## config.mk

```make
export PLATFORM = asap7
export DESIGN_NAME = num_to_bcd_flat
export DESIGN_NICKNAME = d
export VERILOG_FILES = /design/src/rtl/num_disp_pkg.sv /design/src/rtl/num_to_bcd_if.sv /design/src/rtl/bcd_digit_adj.sv /design/src/rtl/num_to_bcd.sv /design/src/flat_wrapper.sv
export SDC_FILE = /design/constraint.sdc
export NUM_CORES = 1
export LEC_CHECK = 0
export BUFFER_PORTS_ARGS = -buffer_cell BUFx3_ASAP7_75t_R
export CAP_MARGIN = 5
export CORE_ASPECT_RATIO = 1.25
export CORE_MARGIN = 1.2
export CORE_UTILIZATION = 53
export CORNER = TC
export DETAILED_ROUTE_END_ITERATION = 12
export PLACE_DENSITY = 0.78
export SYNTH_ARGS = -nofsm -noshare
export SYNTH_HDL_FRONTEND = slang
export SYNTH_SLANG_ARGS = --single-unit
export TNS_END_PERCENT = 1
```

## constraint.sdc

```tcl
# times in ps, capacitances in fF
create_clock -name CLK -period 217 [get_ports CLK]
set_input_delay 21.7 -clock CLK [delete_from_list [all_inputs] [get_ports CLK]]
set_output_delay 21.7 -clock CLK [all_outputs]
set_load 0.5 [all_outputs]
```

## src/rtl/num_disp_pkg.sv

```systemverilog
// Shared types and constants for the binary-to-BCD display path.
// Holds the converter FSM state enum, the BCD nine digit and a count-width helper.
package num_disp_pkg;

    typedef enum logic [1:0] {
        IDLE,
        SHIFT,
        FINISH
    } state_t;

    localparam logic [3:0] BCD_NINE = 4'h9;

    function automatic int cnt_width(input int bits);
        return $clog2(bits + 1);
    endfunction

endpackage

```

## src/rtl/num_to_bcd_if.sv

```systemverilog
// Handshake bundle between the number-maker stage and the BCD converter.
// master: drives START/NUM, observes results; slave: the converter.
interface num_to_bcd_if #(
    parameter int BITS   = 16,
    parameter int DIGITS = 6
);

    logic                        START;
    logic [BITS-1:0]             NUM;
    logic [4*(DIGITS-1)-1:0]     BCD;
    logic                        NEG;
    logic                        OVF;
    logic                        BUSY;
    logic                        DONE;

    modport master (
        output START, NUM,
        input  BCD, NEG, OVF, BUSY, DONE
    );

    modport slave (
        input  START, NUM,
        output BCD, NEG, OVF, BUSY, DONE
    );

endinterface

```

## src/rtl/bcd_digit_adj.sv

```systemverilog
// Double-dabble digit correction: adds 3 to a BCD digit that is >= 5.
// Ports: digit (current 4-bit digit), adjusted (corrected digit).
module bcd_digit_adj (
    input  logic [3:0] digit,
    output logic [3:0] adjusted
);

    always_comb begin
        adjusted = digit;
        if (digit >= 4'd5) begin
            adjusted = digit + 4'd3;
        end
    end

endmodule

```

## src/rtl/num_to_bcd.sv

```systemverilog
// Sequential two's-complement to sign + packed BCD converter (double dabble).
// Ports: CLK, RST (sync, active high), bus (slave: START/NUM in, BCD/NEG/OVF/BUSY/DONE out).
module num_to_bcd
    import num_disp_pkg::*;
#(
    parameter int BITS   = 16,
    parameter int DIGITS = 6
) (
    input  logic       CLK,
    input  logic       RST,
    num_to_bcd_if.slave bus
);

    localparam int ND = DIGITS - 1;
    localparam int DW = 4 * ND;
    localparam int CW = cnt_width(BITS);
    localparam logic [CW-1:0] LAST = CW'(BITS - 1);

    state_t state;
    state_t state_nxt;

    logic            sign_q;
    logic            nz_q;
    logic            sticky_q;
    logic [BITS-1:0] mag_q;
    logic [DW-1:0]   dig_q;
    logic [CW-1:0]   cnt_q;

    logic [DW-1:0]   bcd_q;
    logic            neg_q;
    logic            ovf_q;
    logic            done_q;

    logic [DW-1:0]      dig_adj;
    logic [DW+BITS:0]   shifted;
    logic [BITS-1:0]    mag_in;
    logic [DW-1:0]      nines;

    for (genvar g = 0; g < ND; g++) begin : g_adj
        bcd_digit_adj u_adj (
            .digit    (dig_q[4*g +: 4]),
            .adjusted (dig_adj[4*g +: 4])
        );
    end

    // Top bit is the bit leaving the most significant digit.
    assign shifted = {dig_adj, mag_q, 1'b0};

    // -2^(BITS-1) negates to itself, which is the correct unsigned magnitude.
    assign mag_in = bus.NUM[BITS-1] ? (~bus.NUM + BITS'(1)) : bus.NUM;

    assign nines = {ND{BCD_NINE}};

    always_comb begin
        state_nxt = state;
        unique case (state)
            IDLE: begin
                if (bus.START) begin
                    state_nxt = SHIFT;
                end
            end
            SHIFT: begin
                if (cnt_q == LAST) begin
                    state_nxt = FINISH;
                end
            end
            FINISH: begin
                state_nxt = IDLE;
            end
            default: begin
                state_nxt = IDLE;
            end
        endcase
    end

    always_ff @(posedge CLK) begin
        if (RST) begin
            state    <= IDLE;
            sign_q   <= 1'b0;
            nz_q     <= 1'b0;
            sticky_q <= 1'b0;
            mag_q    <= '0;
            dig_q    <= '0;
            cnt_q    <= '0;
            bcd_q    <= '0;
            neg_q    <= 1'b0;
            ovf_q    <= 1'b0;
            done_q   <= 1'b0;
        end else begin
            state  <= state_nxt;
            done_q <= 1'b0;
            unique case (state)
                IDLE: begin
                    if (bus.START) begin
                        sign_q   <= bus.NUM[BITS-1];
                        nz_q     <= |bus.NUM;
                        mag_q    <= mag_in;
                        dig_q    <= '0;
                        sticky_q <= 1'b0;
                        cnt_q    <= '0;
                    end
                end
                SHIFT: begin
                    dig_q    <= shifted[DW+BITS-1:BITS];
                    mag_q    <= shifted[BITS-1:0];
                    sticky_q <= sticky_q | shifted[DW+BITS];
                    cnt_q    <= cnt_q + CW'(1);
                end
                FINISH: begin
                    bcd_q  <= sticky_q ? nines : dig_q;
                    neg_q  <= sign_q & nz_q;
                    ovf_q  <= sticky_q;
                    done_q <= 1'b1;
                end
                default: begin
                end
            endcase
        end
    end

    assign bus.BCD  = bcd_q;
    assign bus.NEG  = neg_q;
    assign bus.OVF  = ovf_q;
    assign bus.DONE = done_q;
    assign bus.BUSY = (state != IDLE);

endmodule

```

## src/flat_wrapper.sv

```systemverilog
// flat-port wrapper written by rule: the top's interface ports become plain ports
module num_to_bcd_flat import num_disp_pkg::*;
#(
    parameter int BITS   = 16,
    parameter int DIGITS = 6
)
  (CLK, RST, bus_START, bus_NUM, bus_BCD, bus_NEG, bus_OVF, bus_BUSY, bus_DONE);
  num_to_bcd_if #(.BITS(BITS), .DIGITS(DIGITS)) bus_i ();
  input  logic CLK;
  input  logic RST;
  input wire logic [$bits(bus_i.START)-1:0] bus_START;
  input wire logic [$bits(bus_i.NUM)-1:0] bus_NUM;
  output wire logic [$bits(bus_i.BCD)-1:0] bus_BCD;
  output wire logic [$bits(bus_i.NEG)-1:0] bus_NEG;
  output wire logic [$bits(bus_i.OVF)-1:0] bus_OVF;
  output wire logic [$bits(bus_i.BUSY)-1:0] bus_BUSY;
  output wire logic [$bits(bus_i.DONE)-1:0] bus_DONE;
  assign bus_i.START = bus_START;
  assign bus_i.NUM = bus_NUM;
  assign bus_BCD = bus_i.BCD;
  assign bus_NEG = bus_i.NEG;
  assign bus_OVF = bus_i.OVF;
  assign bus_BUSY = bus_i.BUSY;
  assign bus_DONE = bus_i.DONE;
  num_to_bcd #(.BITS(BITS), .DIGITS(DIGITS)) u_core (.CLK(CLK), .RST(RST), .bus(bus_i));
endmodule
```

Yosys cells after proc, flatten, opt, wreduce, memory -nomap -nowiden --
Index checks and enable logic that the tools add are counted.
Word-level totals: flip-flop bits (word level) 69, bits of input ports 19, output and inout port bits 24, word-level logic and storage cells 57
Cells by class: $add $sub $neg 7, magnitude comparators 5, equality and inequality tests 5, mux-type cells 19, bitwise operators 3, reduce and logical (&&, ||, !) cells 7
Operator list (number):
- two-way mux 20 bit | 2
- case mux 20 bit (2 select lines) | 1
- two-way mux 16 bit | 2
- case mux 16 bit (2 select lines) | 1
- adder 4 x 2 -> 4 bit, second input constant | 5
- >= comparator 4 x 3 -> 1 bit, second input constant | 5
- two-way mux 4 bit | 5
- adder 16 x 1 -> 16 bit, second input constant | 1
- NOT 16 bit | 1
- OR reduction 16 bit | 1
- case mux 5 bit (2 select lines) | 1
- AND reduction 2 bit | 3
- adder 5 x 1 -> 5 bit, second input constant | 1
- == test 5 x 4 -> 1 bit, second input constant | 1
- two-way mux 5 bit | 1
- two-way mux 2 bit | 2
- case mux 2 bit (2 select lines) | 1
- nonzero test 2 bit | 2
- == test 2 x 1 -> 1 bit, second input constant | 1
- == test 2 bit, second input constant | 1
- zero test 2 bit | 1
- two-way mux 1 bit | 2
- != test 2 x 1 -> 1 bit, second input constant | 1
- != test 2 bit, second input constant | 1
- 3 further kinds | 3

Depth between registers and ports, before layout --
Gate-level depths: netlist (run 1).
word-level depth 5, depth in mapped cells 7

Hierarchy --
A second synthesis (run 1) with hierarchy kept.
Second synthesis, totals: cells, all modules 409, area, all modules 54.150 µm²
Modules (own cells, without submodules):
- num_to_bcd | times used 1, cells an instance 344, area an instance 47.735 µm², sequential area each 20.120 µm²
- bcd_digit_adj | times used 5, cells an instance 13, area an instance 1.283 µm², sequential area each 0.000 µm²

Least setup slack after synthesis (run 1) --
OpenSTA, ideal clock, no wires.
kind reg-to-reg, start register u_core.state[0], end register u_core.dig_q[11], library setup time 19.6 ps, data arrival time 225.6 ps, data required time 197.4 ps, path slack -28.2 ps, stages on the path, launching flop included 8, buffers on the path 3, clock period less this slack 245.2 ps, path through DFFHQNx1 > BUFx2 > INVx2 > BUFx3 > AND3x1 > BUFx3 > AND4x1 > AO21x1
Between the ends: longest elaborated chain between the ends 3, elaborated cells on any way between the ends 6, classes of those cells 2 x eq/ne; 1 x mux; 3 x reduce/logical
Ends and longest elaborated chain:
- from (decl) | line num_to_bcd.sv:19 | state_t state;
- from (signal assigned) | line num_to_bcd.sv:90 | state <= state_nxt;
- == test 2 x 1 -> 1 bit / zero test 2 bit (equally long branches) | line num_to_bcd.sv:92 | unique case (state)
- nonzero test 2 bit (no source line) / != test 2 bit (equally long branches)
- AND reduction 2 bit (no source line)
- to (signal assigned) | line num_to_bcd.sv:104 | dig_q <= shifted[DW+BITS-1:BITS];
- to (decl) | line num_to_bcd.sv:26 | logic [DW-1:0] dig_q;
Parallel ways exist; a longest one is shown, timed or not. A chain may end at the register's enable or synchronous reset.

Worst setup path in the final report (run 1) --
start register u_core.state[0], end register u_core.mag_q[12]
Between the ends: longest elaborated chain between the ends 3, elaborated cells on any way between the ends 6, classes of those cells 2 x eq/ne; 1 x mux; 3 x reduce/logical
Ends and longest elaborated chain:
- == test 2 x 1 -> 1 bit / zero test 2 bit (equally long branches) | line num_to_bcd.sv:92
- nonzero test 2 bit (no source line) / != test 2 bit (equally long branches)
- AND reduction 2 bit (no source line)
- to (signal assigned) | line num_to_bcd.sv:97 | mag_q <= mag_in;
- to (signal assigned) | line num_to_bcd.sv:105 | mag_q <= shifted[BITS-1:0];
- to (decl) | line num_to_bcd.sv:25 | logic [BITS-1:0] mag_q;
Parallel ways exist; a longest one is shown, timed or not.

==> impl_results.md, run 1 <==
- Syn_area_per_cell: 0.133 µm²
- Filler Cells Inserted: 466
- Critical path endpoint category: flip-flop
- CP max FO: 7
- Layout cell share with drive strength beyond 1: 39.7%
- Ant. Diodes: 0
- GRT overflow: 0
- Slew of the pin with the lowest slew margin: 98.4 ps
- Final Util: 65.9%
- Avg WL per Cell: 1.78 µm
- Die area: 150 µm²
- # H-tree levels: 3
- Largest net degree at the start of global routing: 20
- Placed instance count: 514
- Fmax: 4590 MHz
- Worst hold-check path type: in -> reg
- Core ar.: 94.5 µm²
- Final hold vios: 0
- Tcrit/Tclk final: 100%
- Vias: 3710
- Worst setup SP type: flip-flop
- Status: complete, but fails checks
- Top FF cell, synth: DFFHQNx1
- Final setup vio count: 3
- Fraction of registers with async set/reset: 0%
- Initial DRC Count: 101
- Slew Limit Fails: 0
- CP arrival: 267 ps
- Number of port buffers: 42
- Distinct cells, synth: 33
- Commonest non-fill, non-tap cell in the layout: BUFx3
- Residual DRC: 0
- Sequential share of the synthesized area: 39.3%
- Ratio of total power to cell area: 12900 nW/µm²
- CTS root buf: BUFx4
- Placement Setup Slack: -28.9 ps
- DP HPWL: 691 µm
- Remaining antenna violation count: 0
- M3 Resource Use GR: 18.1%
- Seq cells post-synth: 69
- Clock skew: 3.64 ps
- Worst-Skew Late Latency: 62 ps
- Clock transition at the registers of the reported paths: 21 ps
- Routability congestion estimate: 0.566
- Number of I/O pins: 43
- Global-route wire length before repair: 1.54 mm
- CTS Sinks: 69
- Die X-Extent: 11.2 µm
- Drt pass-1 iters: 3
- Crit Path Class: reg -> reg
- Hold WS: 5.79 ps
- Site row count: 40
- Fin cells: 543
- Most frequent cells in the layout: BUFx3 (82), DFFHQNx1 (69), INVx1 (49)
- Synth-to-Final Area Change: 21.5%
- Synthesis warning total: 1
- Synthesized cell area: 51.2 µm²
- Total track usage: 7.96%
- Layer with the highest usage: M3
- Slew margin rel.: 69.2%
- Critical path data required time: 266 ps
- DRT Wirelength: 968 µm
- Clock Tree Buf Depth: 2
- Syn nets: 404
- Vias in the first global route: 3466
- Peak supply drop: 4700 µV
- RSZ-0062 raised after global routing: yes
- Die Y-Extent: 13.4 µm
- Max_cap viols: 0
- LEAKAGE: 58.9 nW
- Via/cell ratio: 6.83
- Grt M4 use: 2.35%
- Grt M2 use: 15.0%
- Slack of the critical path: -0.813 ps
- CTS tree: built
- Num CTS Buffers: 9
- Starting Density: 54.2%
- Tmin final: 218 ps
- Final net count: 478
- Failing checks: setup timing
- Post-Syn Instances: 385
## cell type report
class	count	area [µm²]	area share, %
timing repair buffer	97	9.00	14.4
multi-input combinational	231	26.9	43.3
clock buffer	15	1.62	2.60
tap	80	2.33	3.75
inverter	51	2.26	3.63
sequential	69	20.1	32.3
## layer usage
layer	wire (µm)	share of wire (%)
M7	0	0
M2	330	34
M3	536	55
M6	0	0
M4	75	7.7
M5	25	2.6
## per-stage QoR
step / power [mW] / cell area [µm²] / TNS (ps)
after floorplan: 0.524 / 51.9 / -60.4
after global placement: 0.555 / 59.0 / -177
after detailed placement: 0.557 / 59.0 / -247
after CTS: 0.800 / 61.3 / -33.6
after global routing: 0.825 / 62.3 / -66.4
final: 0.806 / 62.3 / -1.33
## sequential cells by signal, summed over array words and instances, names as in the netlist
name             count
u_core.sign_q        1
u_core.bus.BCD      20
u_core.bus.NEG       1
u_core.bus.DONE      1
u_core.state         2
u_core.cnt_q         5
u_core.nz_q          1
u_core.mag_q        16
u_core.bus.OVF       1
u_core.sticky_q      1
u_core.dig_q        20
## worst paths after layout
check,slack (ps),from,end,depth (start not counted)
worst max register to register,-0.8,u_core.state[0]$_SDFFE_PP0P_,u_core.mag_q[12]$_SDFFE_PP0P_,5
worst min register to register,51,u_core.mag_q[7]$_SDFFE_PP0P_,u_core.mag_q[7]$_SDFFE_PP0P_,1
worst max-delay path,-0.8,u_core.state[0]$_SDFFE_PP0P_,u_core.mag_q[12]$_SDFFE_PP0P_,5
worst min-delay path,6,bus_NUM[12],u_core.mag_q[12]$_SDFFE_PP0P_,4
## critical path, cell delays in order, from the launching register on
cell and delay [ps]:
DFFHQNx1 68, INVx2 21, OA21x2 42, OR3x1 37
AND2x2 24, AOI22x1 13
## cells in the mapped netlist, types with 2 or more instances
cell type	instances	area (µm²)
OR4x1	8	0.816
BUFx2	31	2.26
AOI21x1	5	0.583
XNOR2x2	14	2.25
AO32x1	11	1.28
NAND2x1	19	1.66
DFFHQNx1	69	20.1
OR3x1	7	0.612
OA21x2	20	2.04
AO221x1	9	1.31
OA211x2	8	0.933
OAI22x1	24	3.50
OA22x2	2	0.292
AO21x1	29	2.54
XNOR2x1	2	0.350
OAI21x1	12	1.40
AND3x1	17	1.49
OR2x2	4	0.350
BUFx3	4	0.350
AND4x1	5	0.510
AND2x2	10	0.875
NOR2x1	6	0.525
INVx1	50	2.19
AOI211x1	10	1.75
## report_power, final
group,switching (mW),internal [mW],leakage [nW],total [mW]
Sequential,0.0120,0.400,15.2,0.412
Clock,0.124,0.128,1.93,0.252
Combinational,0.0667,0.0756,41.8,0.142
Total,0.203,0.603,58.9,0.806
## repair_timing
| action | in CTS | in global routing |
|---|---|---|
| cloned | 0 | 3 |
| pin swaps | 1 | 7 |
| hold buffers | 5 | 1 |
| resized for setup | 1 | 4 |
| hold endpoints to repair | 9 | 1 |
| endpoints found under the setup margin | 26 | 38 |
| setup buffers | 2 | 3 |
## kinds of logic (layout without fill, tap and decap cells)
family | Yosys count | after routing | synth area share [%]
flops | 69 | 69 | 39.3
xor+xnor | 17 | 17 | 5.38
buf+inv | 87 | 163 | 9.76
compound gates | 134 | 134 | 31.8
simple gates | 78 | 80 | 13.8
Power figures use the tool's default switching activity.
==> inputs of run 2 (changes only) <==
--- a/config.mk
+++ b/config.mk
@@ -12,7 +12,7 @@
 export CORE_UTILIZATION = 53
 export CORNER = TC
 export DETAILED_ROUTE_END_ITERATION = 12
-export PLACE_DENSITY = 0.78
+export PLACE_DENSITY_LB_ADDON = 0.15
 export SYNTH_ARGS = -nofsm -noshare
 export SYNTH_HDL_FRONTEND = slang
 export SYNTH_SLANG_ARGS = --single-unit
==> run 2 against run 1 <==
- the run still ends with setup timing unresolved
- sequential cell count is the same
- via count shrank 2.8%
- final area shrank 1.4%
- non-clock buffer count shrank 1
==> impl_results.md, run 2 (synthesized netlist as in run 1, its figures left out) <==
- Final hold vios: 0
- DRT Wirelength: 907 µm
- Slack of the critical path: -0.255 ps
- Final setup vio count: 1
- Initial DRC Count: 130
- Clock skew: 3.84 ps
- Status: complete, but fails checks
- Die area: 150 µm²
- Clock Tree Buf Depth: 2
- Commonest non-fill, non-tap cell in the layout: BUFx3
- CTS tree: built
- CP arrival: 274 ps
- Slowest cell on crit path: DFFHQNx1
- CTS Sinks: 69
- Tcrit/Tclk final: 100%
- DR WL M4: 76 µm
- RSZ-0062 raised after global routing: yes
- Remaining antenna violation count: 0
- Ant. Diodes: 0
- Critical path data required time: 274 ps
- Most frequent cells in the layout: BUFx3 (83), DFFHQNx1 (69), INVx1 (49)
- Number of I/O pins: 43
- Worst setup SP type: flip-flop
- CP max stage delay: 68 ps
- Number of port buffers: 42
- Slew of the pin with the lowest slew margin: 74.3 ps
- Site row count: 40
- Layout cell share with drive strength beyond 1: 39.1%
- CP most frequent cell: AO32x1
- Top delay family on crit path: flip-flops
- Worst-Skew Late Latency: 62 ps
- LEAKAGE: 57.9 nW
- Worst hold-check path type: in -> reg
- Avg WL per Cell: 1.68 µm
- CTS root buf: BUFx4
- Critical path endpoint category: flip-flop
- Final net count: 475
- DP HPWL: 686 µm
- Clock transition at the registers of the reported paths: 21 ps
- Drt pass-1 iters: 4
- Vias in the first global route: 3370
- Slew margin rel.: 76.8%
- Tmin final: 217 ps
- Die Y-Extent: 13.4 µm
- Worst-path cell chain: INVx2, BUFx6f, AND3x4, AO32x1, AO32x1
- Final Util: 65.0%
- Synth-to-Final Area Change: 19.9%
- WL M2: 320 µm
- Hold_sp: RST
- Buf/Inv on CP: 2
- Global-route wire length before repair: 1.51 mm
- Max_cap viols: 0
- Ratio of total power to cell area: 12700 nW/µm²
- Starting Density: 54.2%
- Largest net degree at the start of global routing: 20
- Total track usage: 7.69%
- Routability congestion estimate: 0.581
- Setup TNS: -0.255 ps
- Vias: 3605
- CP max FO: 16
- Crit Path Class: reg -> reg
- Failing checks: setup timing
- Peak supply drop: 4530 µV
- Fmax: 4600 MHz
- Reg-to-Reg Start: u_core.state[0]$_SDFFE_PP0P_
- Filler Cells Inserted: 513
- # H-tree levels: 3
- CP startpoint: u_core.state[0]$_SDFFE_PP0P_
- Residual DRC: 0
- GRT overflow: 0
- Num CTS Buffers: 9
- Via/cell ratio: 6.68
- Core ar.: 94.5 µm²
- Die X-Extent: 11.2 µm
- Routed M3 length: 484 µm
- Slew Limit Fails: 0
-- run 2: changes by cell type in the layout (fill, tap and decap cells not counted), sizes merged --
cell   before  now
BUF       112  110
AND3       18   17
INV        51   52
NAND2      20   19
-- run 2: final timing paths --
check                                                endpoint  cells after the start  slack [ps]
worst max-delay path            u_core.dig_q[15]$_SDFFE_PP0P_                      5        -0.3
worst min-delay path            u_core.dig_q[14]$_SDFFE_PP0P_                      3           2
worst max register to register  u_core.dig_q[15]$_SDFFE_PP0P_                      5        -0.3
worst min register to register   u_core.mag_q[8]$_SDFFE_PP0P_                      1          51
-- run 2: cell type report --
cell class | instances | area (µm²) | area share [%]
clock inverter | 1 | 0.0729 | 0.119
sequential | 69 | 20.1 | 32.8
inverter | 51 | 2.26 | 3.68
multi-input combinational | 229 | 26.5 | 43.1
clock buffer | 14 | 1.37 | 2.23
tap | 80 | 2.33 | 3.80
timing repair buffer | 96 | 8.79 | 14.3
-- run 2: worst register-to-register path, stage by stage (launching register included) --
cell and delay, ps:
DFFHQNx1 68, INVx2 20, BUFx6f 23, AND3x4 34, AO32x1 37, AO32x1 30
-- run 2: per-layer routing --
| metal | global-route usage [%] | share of wire (%) | vias up |
|---|---|---|---|
| M2 | 15.1 | 35 | 1935 |
| M6 | 0 | 0 | 0 |
| M4 | 2.46 | 8.4 | 28 |
| M5 | 2.93 | 2.9 | 0 |
| M1 | - | - | 1487 |
| M3 | 16.7 | 53 | 155 |
| M7 | 0 | 0 | - |
-- run 2: report_power, final --
group	switching [mW]	leakage, nW	internal, mW
Sequential	0.0117	15.2	0.400
Combinational	0.0635	41.0	0.0732
Clock	0.124	1.63	0.106
-- run 2: through the flow --
| step | setup slack [ps] | hold WS, ps | cells | area (µm²) | total power [mW] |
|---|---|---|---|---|---|
| 2_1_floorplan | -4.76 | 29.8 | 385 | 51.9 | 0.524 |
| 3_3_place_gp | -27.8 | 49.5 | 516 | 59.2 | 0.557 |
| 3_5_place_dp | -27.8 | 50.5 | 516 | 59.2 | 0.558 |
| 4_1_cts | 0.261 | 2.18 | 536 | 61.0 | 0.778 |
| 5_1_grt | -7.56 | 1.82 | 540 | 61.4 | 0.801 |
| 6_report | -0.255 | 2.39 | 540 | 61.4 | 0.779 |
-- run 2: repair_timing --
item | CTS | global route
hold endpoints to repair | 3 | 0
setup buffers | 0 | 4
pin swaps | 3 | 6
setup endpoints to repair | 14 | 32
gates resized for setup | 1 | 0
hold buffers | 5 | 0
==> inputs of run 3 (changes only) <==
--- a/config.mk
+++ b/config.mk
@@ -9,11 +9,13 @@
 export CAP_MARGIN = 5
 export CORE_ASPECT_RATIO = 1.25
 export CORE_MARGIN = 1.2
-export CORE_UTILIZATION = 53
+export CORE_UTILIZATION = 54
 export CORNER = TC
 export DETAILED_ROUTE_END_ITERATION = 12
 export PLACE_DENSITY_LB_ADDON = 0.15
 export SYNTH_ARGS = -nofsm -noshare
 export SYNTH_HDL_FRONTEND = slang
+export SYNTH_HIERARCHICAL = 1
+export SYNTH_MINIMUM_KEEP_SIZE = 0
 export SYNTH_SLANG_ARGS = --single-unit
 export TNS_END_PERCENT = 1
==> run 3 against run 2 <==
- the run still ends with setup timing unresolved
- die area up 3.0%
- sequential share of layout area is 1.3 points lower
- global-route usage increased by 0.17 points
- critical endpoint is now u_core/mag_q[12]$_SDFFE_PP0P_
- fmax down 1.1%
- clock power up 12%
- critical path depth did not move
- wire length rose by 3.6%
- hold slack improved by 3.1 ps
==> impl_results.md, run 3 <==
- Total track usage: 7.86%
- Seq cells post-synth: 69
- Register Area: 20.1 µm²
- Die X-Extent: 11.4 µm
- Layout cell share with drive strength beyond 1: 38.0%
- Yosys top cell area share: 37.2%
- Area leader, netlist: DFFHQNx1
- GRT overflow: 0
- Placed instance count: 542
- # H-tree levels: 3
- Synthesis warning total: 38
- Slew Limit Fails: 0
- Critical path data required time: 274 ps
- Final setup vio count: 1
- LEAKAGE: 59.7 nW
- Fmax: 4550 MHz
- Number of port buffers: 42
- Clock skew: 3.27 ps
- Crit Path Class: reg -> reg
- Residual DRC: 0
- Initial DRC Count: 77
- Site row count: 40
- Final hold vios: 0
- CP max FO: 12
- Final Util: 66.4%
- Die Y-Extent: 13.6 µm
- Status: complete, but fails checks
- Syn nets: 428
- Tmin final: 220 ps
- Commonest non-fill, non-tap cell in the layout: BUFx3
- Commonest cells post-synth: DFFHQNx1 (69), INVx1 (66), AND3x1 (22), NOR2x1 (22), AO32x1 (21)
- Vias: 3780
- Final net count: 499
- RSZ-0062 raised after global routing: yes
- Slack of the critical path: -2.73 ps
- Post-Syn Instances: 409
- Number of I/O pins: 43
- Count leader, synth: DFFHQNx1
- Top post-synthesis cells by area: DFFHQNx1 (37%), INVx1 (5.3%), AO32x1 (4.5%)
- Placement Setup Slack: -7.42 ps
- Synth-to-Final Area Change: 18.0%
- CP startpoint: u_core/state[0]$_SDFFE_PP0P_
- Distinct cells, synth: 39
- CTS tree: built
- Clock Tree Buf Depth: 2
- Filler Cells Inserted: 533
- Failing checks: setup timing
- Global-route wire length before repair: 1.58 mm
- Peak supply drop: 4930 µV
- Starting Density: 56.3%
- Slew margin rel.: 76.0%
- Critical path endpoint category: flip-flop
- Most frequent cells in the layout: BUFx3 (71), DFFHQNx1 (69), INVx1 (65)
- Max_cap viols: 0
- Die area: 154 µm²
- CTS root buf: BUFx4
- Reg-to-Reg Start: u_core/state[0]$_SDFFE_PP0P_
- Num CTS Buffers: 9
- Fraction of registers with async set/reset: 0%
- Top FF cell, synth: DFFHQNx1
- Sequential share of the synthesized area: 37.2%
- Worst-Skew Late Latency: 61 ps
- Syn_area_per_cell: 0.132 µm²
- Drt pass-1 iters: 4
- Routability congestion estimate: 0.534
- Multi-input logic area: 28.6 µm²
- CP arrival: 276 ps
- Ratio of total power to cell area: 11900 nW/µm²
- Worst setup SP type: flip-flop
- Fin cells: 564
- Clock transition at the registers of the reported paths: 21 ps
- Worst hold-check path type: in -> reg
- Tcrit/Tclk final: 101%
- Ant. Diodes: 0
- CTS Sinks: 69
- Vias in the first global route: 3575
- Avg WL per Cell: 1.67 µm
- Core ar.: 96.2 µm²
- Remaining antenna violation count: 0
- DRT Wirelength: 940 µm
- Via/cell ratio: 6.70
- Hold_sp: bus_NUM[11]
- Synthesized cell area: 54.2 µm²
- Largest net degree at the start of global routing: 39
- Slew of the pin with the lowest slew margin: 76.7 ps
- DP HPWL: 704 µm
==> run 3: cell types whose count changed after synthesis, sizes merged, moves of 6 or more <==
cell and delta:
AOI21 +11, XNOR2 -11, OA31 +6, OA211 +8, INV +21, AO32 +10
NAND2 -12, NOR2 +16, XOR2 +6, OAI22 -9, AO21 -12, BUF -10
==> run 3: path summary, 6_finish.rpt <==
check,endpoint,slack [ps],depth (start not counted)
worst max-delay path,u_core/mag_q[12]$_SDFFE_PP0P_,-3,5
worst min register to register,u_core/bus.BCD[9]$_SDFFE_PP0P_,50,1
worst max register to register,u_core/mag_q[12]$_SDFFE_PP0P_,-3,5
worst min-delay path,u_core/mag_q[11]$_SDFFE_PP0P_,5,4
==> run 3: stage by stage <==
stage / total power [mW] / hold WS, ps / instance area [µm²] / TNS (ps)
3_3_place_gp: 0.515 / 48.7 / 61.5 / -43.7
4_1_cts: 0.764 / 0.114 / 63.7 / 0
6_report: 0.761 / 5.45 / 63.9 / -2.73
2_1_floorplan: 0.489 / 34.2 / 54.3 / -0.993
3_5_place_dp: 0.516 / 48.7 / 61.5 / -110
5_1_grt: 0.782 / 4.53 / 63.9 / -26.1
==> run 3: worst max-delay path, cell delays in order (launching register included) <==
cell and delay [ps]:
DFFHQNx1 65, INVx2 28, OAI21x1 18, BUFx6f 27, AO222x2 44, OA211x2 31
==> run 3: power by group <==
group	total, mW	internal [mW]	switching [mW]
combinational	0.109	0.0548	0.0542
clock	0.257	0.135	0.122
sequential	0.395	0.387	0.00794
==> run 3: logic make-up after synthesis <==
logic type             share of synthesized area, %
XOR/XNOR                                       3.55
buffers and inverters                          10.3
AND/OR/NAND/NOR                                14.8
AO/OA/AOI/OAI                                  34.1
flip-flops                                     37.2
==> run 3: layer usage <==
layer  vias to the layer above  wire [µm]  global-route usage, %
M1                        1589          -                      -
M6                           0          0                      0
M4                          18         68                   2.45
M7                           -          0                      0
M5                           0         23                   2.72
M2                        2024        344                   15.6
M3                         149        504                   17.2
==> run 3: repair_timing <==
item / CTS / global route
endpoints found under the hold margin: 4 / 1
hold buffers: 5 / 1
pin swaps: 0 / 3
endpoints found under the setup margin: 16 / 47
setup buffers: 1 / 0
gates resized for setup: 1 / 6
==> run 3: final cells by class <==
cell class,count,share of cell area (%)
flip-flops and latches,69,31.5
inverters,72,5.13
clock buffers,15,2.60
repair buffers,86,12.4
well taps,80,3.65
multi-input cells,242,44.7
